## config.mk

```make
export PLATFORM = ihp-sg13g2
export DESIGN_NAME = ad_acq_ctrl
export DESIGN_NICKNAME = d
export VERILOG_FILES = /design/src/rtl/ad_acq_ctrl_pkg.sv /design/src/rtl/ad_acq_ctrl_trig_sync.sv /design/src/rtl/ad_acq_ctrl.sv
export SDC_FILE = /design/constraint.sdc
export NUM_CORES = 1
export LEC_CHECK = 0
export BUFFER_PORTS_ARGS = -buffer_cell sg13g2_buf_2
export CELL_PAD_IN_SITES_DETAIL_PLACEMENT = 1
export CELL_PAD_IN_SITES_GLOBAL_PLACEMENT = 2
export CORE_MARGIN = 22
export CORE_UTILIZATION = 35
export DETAILED_ROUTE_END_ITERATION = 12
export GPL_TIMING_DRIVEN = 1
export PLACE_DENSITY_LB_ADDON = 0.05
export SLEW_MARGIN = 0
export SYNTH_ARGS = -nofsm -noshare
export SYNTH_HDL_FRONTEND = slang
export SYNTH_SLANG_ARGS = --single-unit
```

## constraint.sdc

```tcl
create_clock -name clk -period 1.4 [get_ports clk]
set_input_delay 0 -clock clk [delete_from_list [all_inputs] [get_ports clk]]
set_output_delay 0 -clock clk [all_outputs]
set_load 0.005 [all_outputs]
```

## src/rtl/ad_acq_ctrl_pkg.sv

```systemverilog
// Shared types and constants for the burst-triggered ADC acquisition controller.
package ad_acq_ctrl_pkg;

  localparam int ADC_W  = 10;
  localparam int HOLD_W = 20;

  typedef enum logic [1:0] {
    IDLE    = 2'd0,
    DELAY   = 2'd1,
    CAPTURE = 2'd2,
    HOLDOFF = 2'd3
  } acq_state_e;

  // Holdoff length wraps at 20 bits by design.
  function automatic logic [HOLD_W-1:0] holdoff_len(input logic [ADC_W-1:0]  period,
                                                    input logic [HOLD_W-1:0] unit);
    return HOLD_W'(period) * unit;
  endfunction

endpackage

```

## src/rtl/ad_acq_ctrl_trig_sync.sv

```systemverilog
// Two-flop synchroniser and rising-edge detector for the asynchronous trigger.
module trig_sync (
  input  logic clk,
  input  logic reset_n,
  input  logic trig_in,
  output logic trig_rise
);

  logic s1_q, s1_d, s2_q, s2_d, prev_q, prev_d;
  logic rdy_q, rdy_d, arm_q, arm_d;

  // Arm only after a genuine low has been sampled, so a trigger already high
  // when reset releases is not mistaken for an edge.
  always_comb begin
    s1_d   = trig_in;
    s2_d   = s1_q;
    prev_d = s2_q;
    rdy_d  = 1'b1;
    arm_d  = arm_q | (rdy_q & ~s1_q);
  end

  always_ff @(posedge clk or negedge reset_n) begin
    if (!reset_n) begin
      s1_q   <= 1'b0;
      s2_q   <= 1'b0;
      prev_q <= 1'b0;
      rdy_q  <= 1'b0;
      arm_q  <= 1'b0;
    end else begin
      s1_q   <= s1_d;
      s2_q   <= s2_d;
      prev_q <= prev_d;
      rdy_q  <= rdy_d;
      arm_q  <= arm_d;
    end
  end

  assign trig_rise = arm_q & s2_q & ~prev_q;

endmodule

```

## src/rtl/ad_acq_ctrl.sv

```systemverilog
// Trigger-delay-capture-holdoff sequencer for a 10-bit ADC stream.
// Define AD_ACQ_TESTPATTERN_EN to replace captured samples with a 10-bit ramp.
//   state   | meaning
//   IDLE    | waiting for a trigger edge
//   DELAY   | counting TRIG_DELAY cycles before the first sample
//   CAPTURE | SAMPLE_NUM valid samples to downstream
//   HOLDOFF | pulse_period*HOLDOFF_UNIT cycles of trigger lockout
module ad_acq_ctrl
  import ad_acq_ctrl_pkg::*;
#(
  parameter int SAMPLE_NUM   = 8192,
  parameter int TRIG_DELAY   = 16,
  parameter int HOLDOFF_UNIT = 64
) (
  input  logic             clk,
  input  logic             reset_n,
  input  logic             trig_in,
  input  logic [ADC_W-1:0] adc_raw,
  input  logic [ADC_W-1:0] pulse_period,
  output logic [ADC_W-1:0] AD_data_in,
  output logic             AD_data_valid,
  output logic             acq_busy,
  output logic             acq_done,
  output logic [7:0]       trig_miss
);

  localparam int CNT_W = $clog2(SAMPLE_NUM) + 1;
  localparam logic [CNT_W-1:0]  SAMPLE_LAST = CNT_W'(SAMPLE_NUM - 1);
  localparam logic [HOLD_W-1:0] DELAY_LAST  = HOLD_W'((TRIG_DELAY > 0) ? TRIG_DELAY - 1 : 0);

  acq_state_e        state_q, state_d;
  logic [CNT_W-1:0]  smp_cnt_q, smp_cnt_d;
  logic [HOLD_W-1:0] timer_q, timer_d;
  logic [HOLD_W-1:0] hold_len;
  logic [7:0]        miss_q, miss_d;
  logic [ADC_W-1:0]  data_q, data_d;
  logic              valid_q, valid_d;
  logic              done_q, done_d;
  logic              trig_rise;

  trig_sync u_trig_sync (
    .clk       (clk),
    .reset_n   (reset_n),
    .trig_in   (trig_in),
    .trig_rise (trig_rise)
  );

  // Timers are down-counters loaded with length-1 and terminate at zero.
  always_comb begin
    state_d   = state_q;
    smp_cnt_d = smp_cnt_q;
    timer_d   = timer_q;
    miss_d    = miss_q;
    hold_len  = holdoff_len(pulse_period, HOLD_W'(HOLDOFF_UNIT));
    if (trig_rise && (state_q != IDLE) && (miss_q != 8'hFF))
      miss_d = miss_q + 8'd1;
    case (state_q)
      IDLE: begin
        if (trig_rise) begin
          if (TRIG_DELAY == 0) begin
            state_d   = CAPTURE;
            smp_cnt_d = SAMPLE_LAST;
          end else begin
            state_d = DELAY;
            timer_d = DELAY_LAST;
          end
        end
      end
      DELAY: begin
        if (timer_q == '0) begin
          state_d   = CAPTURE;
          smp_cnt_d = SAMPLE_LAST;
        end else begin
          timer_d = timer_q - HOLD_W'(1);
        end
      end
      CAPTURE: begin
        if (smp_cnt_q == '0) begin
          state_d = HOLDOFF;
          timer_d = (hold_len == '0) ? '0 : hold_len - HOLD_W'(1);
        end else begin
          smp_cnt_d = smp_cnt_q - CNT_W'(1);
        end
      end
      HOLDOFF: begin
        if (timer_q == '0) state_d = IDLE;
        else               timer_d = timer_q - HOLD_W'(1);
      end
      default: state_d = IDLE;
    endcase
    valid_d = (state_d == CAPTURE);
    done_d  = (state_q == CAPTURE) && (state_d == HOLDOFF);
  end

`ifdef AD_ACQ_TESTPATTERN_EN
  logic [ADC_W-1:0] ramp_q, ramp_d;

  always_comb begin
    ramp_d = valid_d ? ramp_q + ADC_W'(1) : '0;
    data_d = valid_d ? ramp_q : adc_raw;
  end

  always_ff @(posedge clk or negedge reset_n) begin
    if (!reset_n) ramp_q <= '0;
    else          ramp_q <= ramp_d;
  end
`else
  always_comb begin
    data_d = adc_raw;
  end
`endif

  always_ff @(posedge clk or negedge reset_n) begin
    if (!reset_n) begin
      state_q   <= IDLE;
      smp_cnt_q <= '0;
      timer_q   <= '0;
      miss_q    <= '0;
      data_q    <= '0;
      valid_q   <= 1'b0;
      done_q    <= 1'b0;
    end else begin
      state_q   <= state_d;
      smp_cnt_q <= smp_cnt_d;
      timer_q   <= timer_d;
      miss_q    <= miss_d;
      data_q    <= data_d;
      valid_q   <= valid_d;
      done_q    <= done_d;
    end
  end

  assign AD_data_in    = data_q;
  assign AD_data_valid = valid_q;
  assign acq_done      = done_q;
  assign acq_busy      = (state_q != IDLE);
  assign trig_miss     = miss_q;

endmodule

```

==> impl_metrics.toml <==
[flow_run]
maxCapViolations = 0

[sta]
min_period_ps = 1300
tightestPinTransition_ps = 278
drv_fanout = 1
setup_viol = 0
finClkSkew_ps = 3.00
hold_ws_ps = 12.2
slew_headroom = 0.889
fin_crit_sh = 0.932
rsz0062_at_grt = "yes"
slew_violations = 0
fmax_ghz = 0.767
finalHoldViolations = 0

[clock_tree]
insertion_delay_ps = 330
path_clk_slew_ps = 30
clock_sinks = 61
cts_max_level = 4
cts_tree = "done"
clockBufferDepth = 2
cts_buffers = 17
cts_root_buf = "buf_4"

[finish]
antenna_cells = 0
final_cell_mix = "buf_1 (61), dfrbpq_1 (57), buf_2 (53), o21ai_1 (29), nand3_1 (27)"
post-route-util = 0.466
drive_gt1_frac = 0.190
final_nets = 501
fillers = 1104
final_common_cell = "buf_1"
finalNonFillerCells = 479
synthToLayoutAreaGrowth_pct = 30.0

[yosys]
yosysSeqAreaShare = 0.528
synth_fp_nets = 357
ys_types = 30
synth_warnings = 1
synth_ff_type = "dfrbpq_1"
syn_inst = 334
synth_area_per_cell_um2 = 17.0
synth_area_mm2 = 0.00566
synth_seq_cells = 61

[placement]
gp_routability_congestion = 0.518
post-place-cells = 431
port_buffers = 43
hpwl_um = 9570

[floorplan]
taps = 0
start_util = 0.358
die_h_um = 171
rows = 33
fp.dieW_um = 171
coreArea_mm2 = 0.0158
fp.dieArea_mm2 = 0.0293
ioPinCount = 44

[status]
outcome = "finished with violations"
violations = "fanout limit"

[pwr]
power.density_mw_per_mm2 = 802
p_leak_nw = 528
ir_worst_vdd_mv = 13.7

[routing]
vias_per_cell = 6.03
drc = 0
detail-route-antenna-nets = 0
routed_wl_um = 12500
drtPass1Iterations = 4
via_count = 2890
drt_iter0_drc = 90
wl_per_cell_um = 26.1

[grt]
grt_pass1_wl_um = 20000
antenna_found_initial = 0
grt_pass1_vias = 3107
overflow = 0
track_usage = 0.0604
grt_max_degree = 17

[hold_path]
hold_path_end = "timer_q[7]"
hold_class = "in -> reg"
hold_path_startpoint = "pulse_period[1]"
hold_depth = 4

[worst_setup_path]
crit_path_start_kind = "flip-flop"
r2r_setup_slack_ps = 100
critPathRequiredTime_ps = 1610
r2r_end = "timer_q[18]"
arrival_ps = 1510
regToRegStartpoint = "timer_q[4]"
critical_path_class = "reg -> reg"
cp_max_fo = 8
reg2reg_depth = 8
endpoint_kind = "flip-flop"
==> layer usage <==
| layer | vias up | track usage | routed length, µm |
|---|---|---|---|
| Metal1 | 1537 | - | - |
| Metal2 | 1329 | 0.148 | 6740 |
| Metal3 | 24 | 0.0989 | 5670 |
| Metal4 | 0 | 0 | 115 |
| Metal5 | - | 0 | 0 |
==> sequential cells by signal, indices dropped and copies added (netlist names) <==
signal and cells:
u_trig_sync.s1_q 1, u_trig_sync.rdy_q 1, smp_cnt_q 14, AD_data_valid 1, trig_miss 8, u_trig_sync.arm_q 1
timer_q 20, state_q 2, acq_done 1, u_trig_sync.prev_d 1, u_trig_sync.prev_q 1, AD_data_in 10
==> worst max-delay path: stages (launching register included) <==
cell and delay [ps]:
dfrbpq_1 190, or4_1 220, buf_1 90, nor3_1 130
buf_2 140, buf_8 90, nand4_1 140, a22oi_1 120
o21ai_1 70
==> report_power, final <==
part / internal, W / switching (W) / total [W]
clock network: 0.000865 / 0.000496 / 0.00136
logic: 0.000654 / 0.000720 / 0.00137
registers: 0.00295 / 0.000220 / 0.00317
total: 0.00447 / 0.00144 / 0.00590
==> timing repair <==
action / CTS / global route
endpoints found under the setup margin: 9 / 33
hold buffers: 18 / 1
resized for setup: 1 / 18
endpoints found under the hold margin: 21 / 1
gates cloned: 0 / 0
pin swaps: 1 / 3
setup buffers: 1 / 8
==> worst max-delay path by stage <==
stage | from | to | slack [ps] | cells past startpoint
after global placement | timer_q[7] | timer_q[10] | 4 | 7
final | timer_q[4] | timer_q[18] | 100 | 8
after floorplan | timer_q[9] | timer_q[0] | 20 | 7
after detailed placement | timer_q[7] | smp_cnt_q[8] | -20 | 7
after CTS | timer_q[7] | smp_cnt_q[8] | 4 | 7
after global routing | timer_q[9] | timer_q[9] | -20 | 7
==> metrics by stage <==
step	power, W	setup TNS (ps)	area (µm²)	setup WS [ps]
CTS	0.00587	0	7200	3.71
finish	0.00590	0	7360	95.6
detailed placement	0.00445	-108	6490	-24.8
floorplan	0.00393	0	5660	19.7
global placement	0.00441	0	6490	4.20
global route	0.00622	-20.7	7360	-19.3
==> cell families after synthesis <==
family                    count (synthesis)  share of synthesized area
DFF                                      61                      0.528
xor gates and xnor gates                 15                     0.0384
AOI/OAI and AO/OA                        61                      0.110
muxes                                     3                    0.00961
other                                     1                    0.00128
buffers and inverters                    31                     0.0346
and+or+nand+nor                         162                      0.279
==> area by class of cell <==
| cell class | count | area [µm²] | share of cell area |
|---|---|---|---|
| inverters | 19 | 105 | 0.0143 |
| flip-flops and latches | 61 | 3000 | 0.407 |
| repair buffers | 137 | 1300 | 0.177 |
| multi-input cells | 241 | 2550 | 0.346 |
| tie cells | 1 | 7.26 | 0.000985 |
| clock buffers | 17 | 392 | 0.0532 |
| clock inverters | 3 | 16.3 | 0.00222 |
==> cell usage after synthesis (9+ instances only) <==
cell,instances,area share
o21ai_1,29,0.046
dfrbpq_1,61,0.53
a21oi_1,13,0.021
xnor2_1,12,0.031
nor2_1,19,0.024
or2_1,9,0.014
nand2b_1,10,0.016
nand3_1,27,0.043
nand4_1,13,0.025
nand2_1,15,0.019
nor3_1,16,0.026
and2_1,12,0.019
inv_1,18,0.017
buf_1,10,0.013
(Power assumes the default switching activity.)
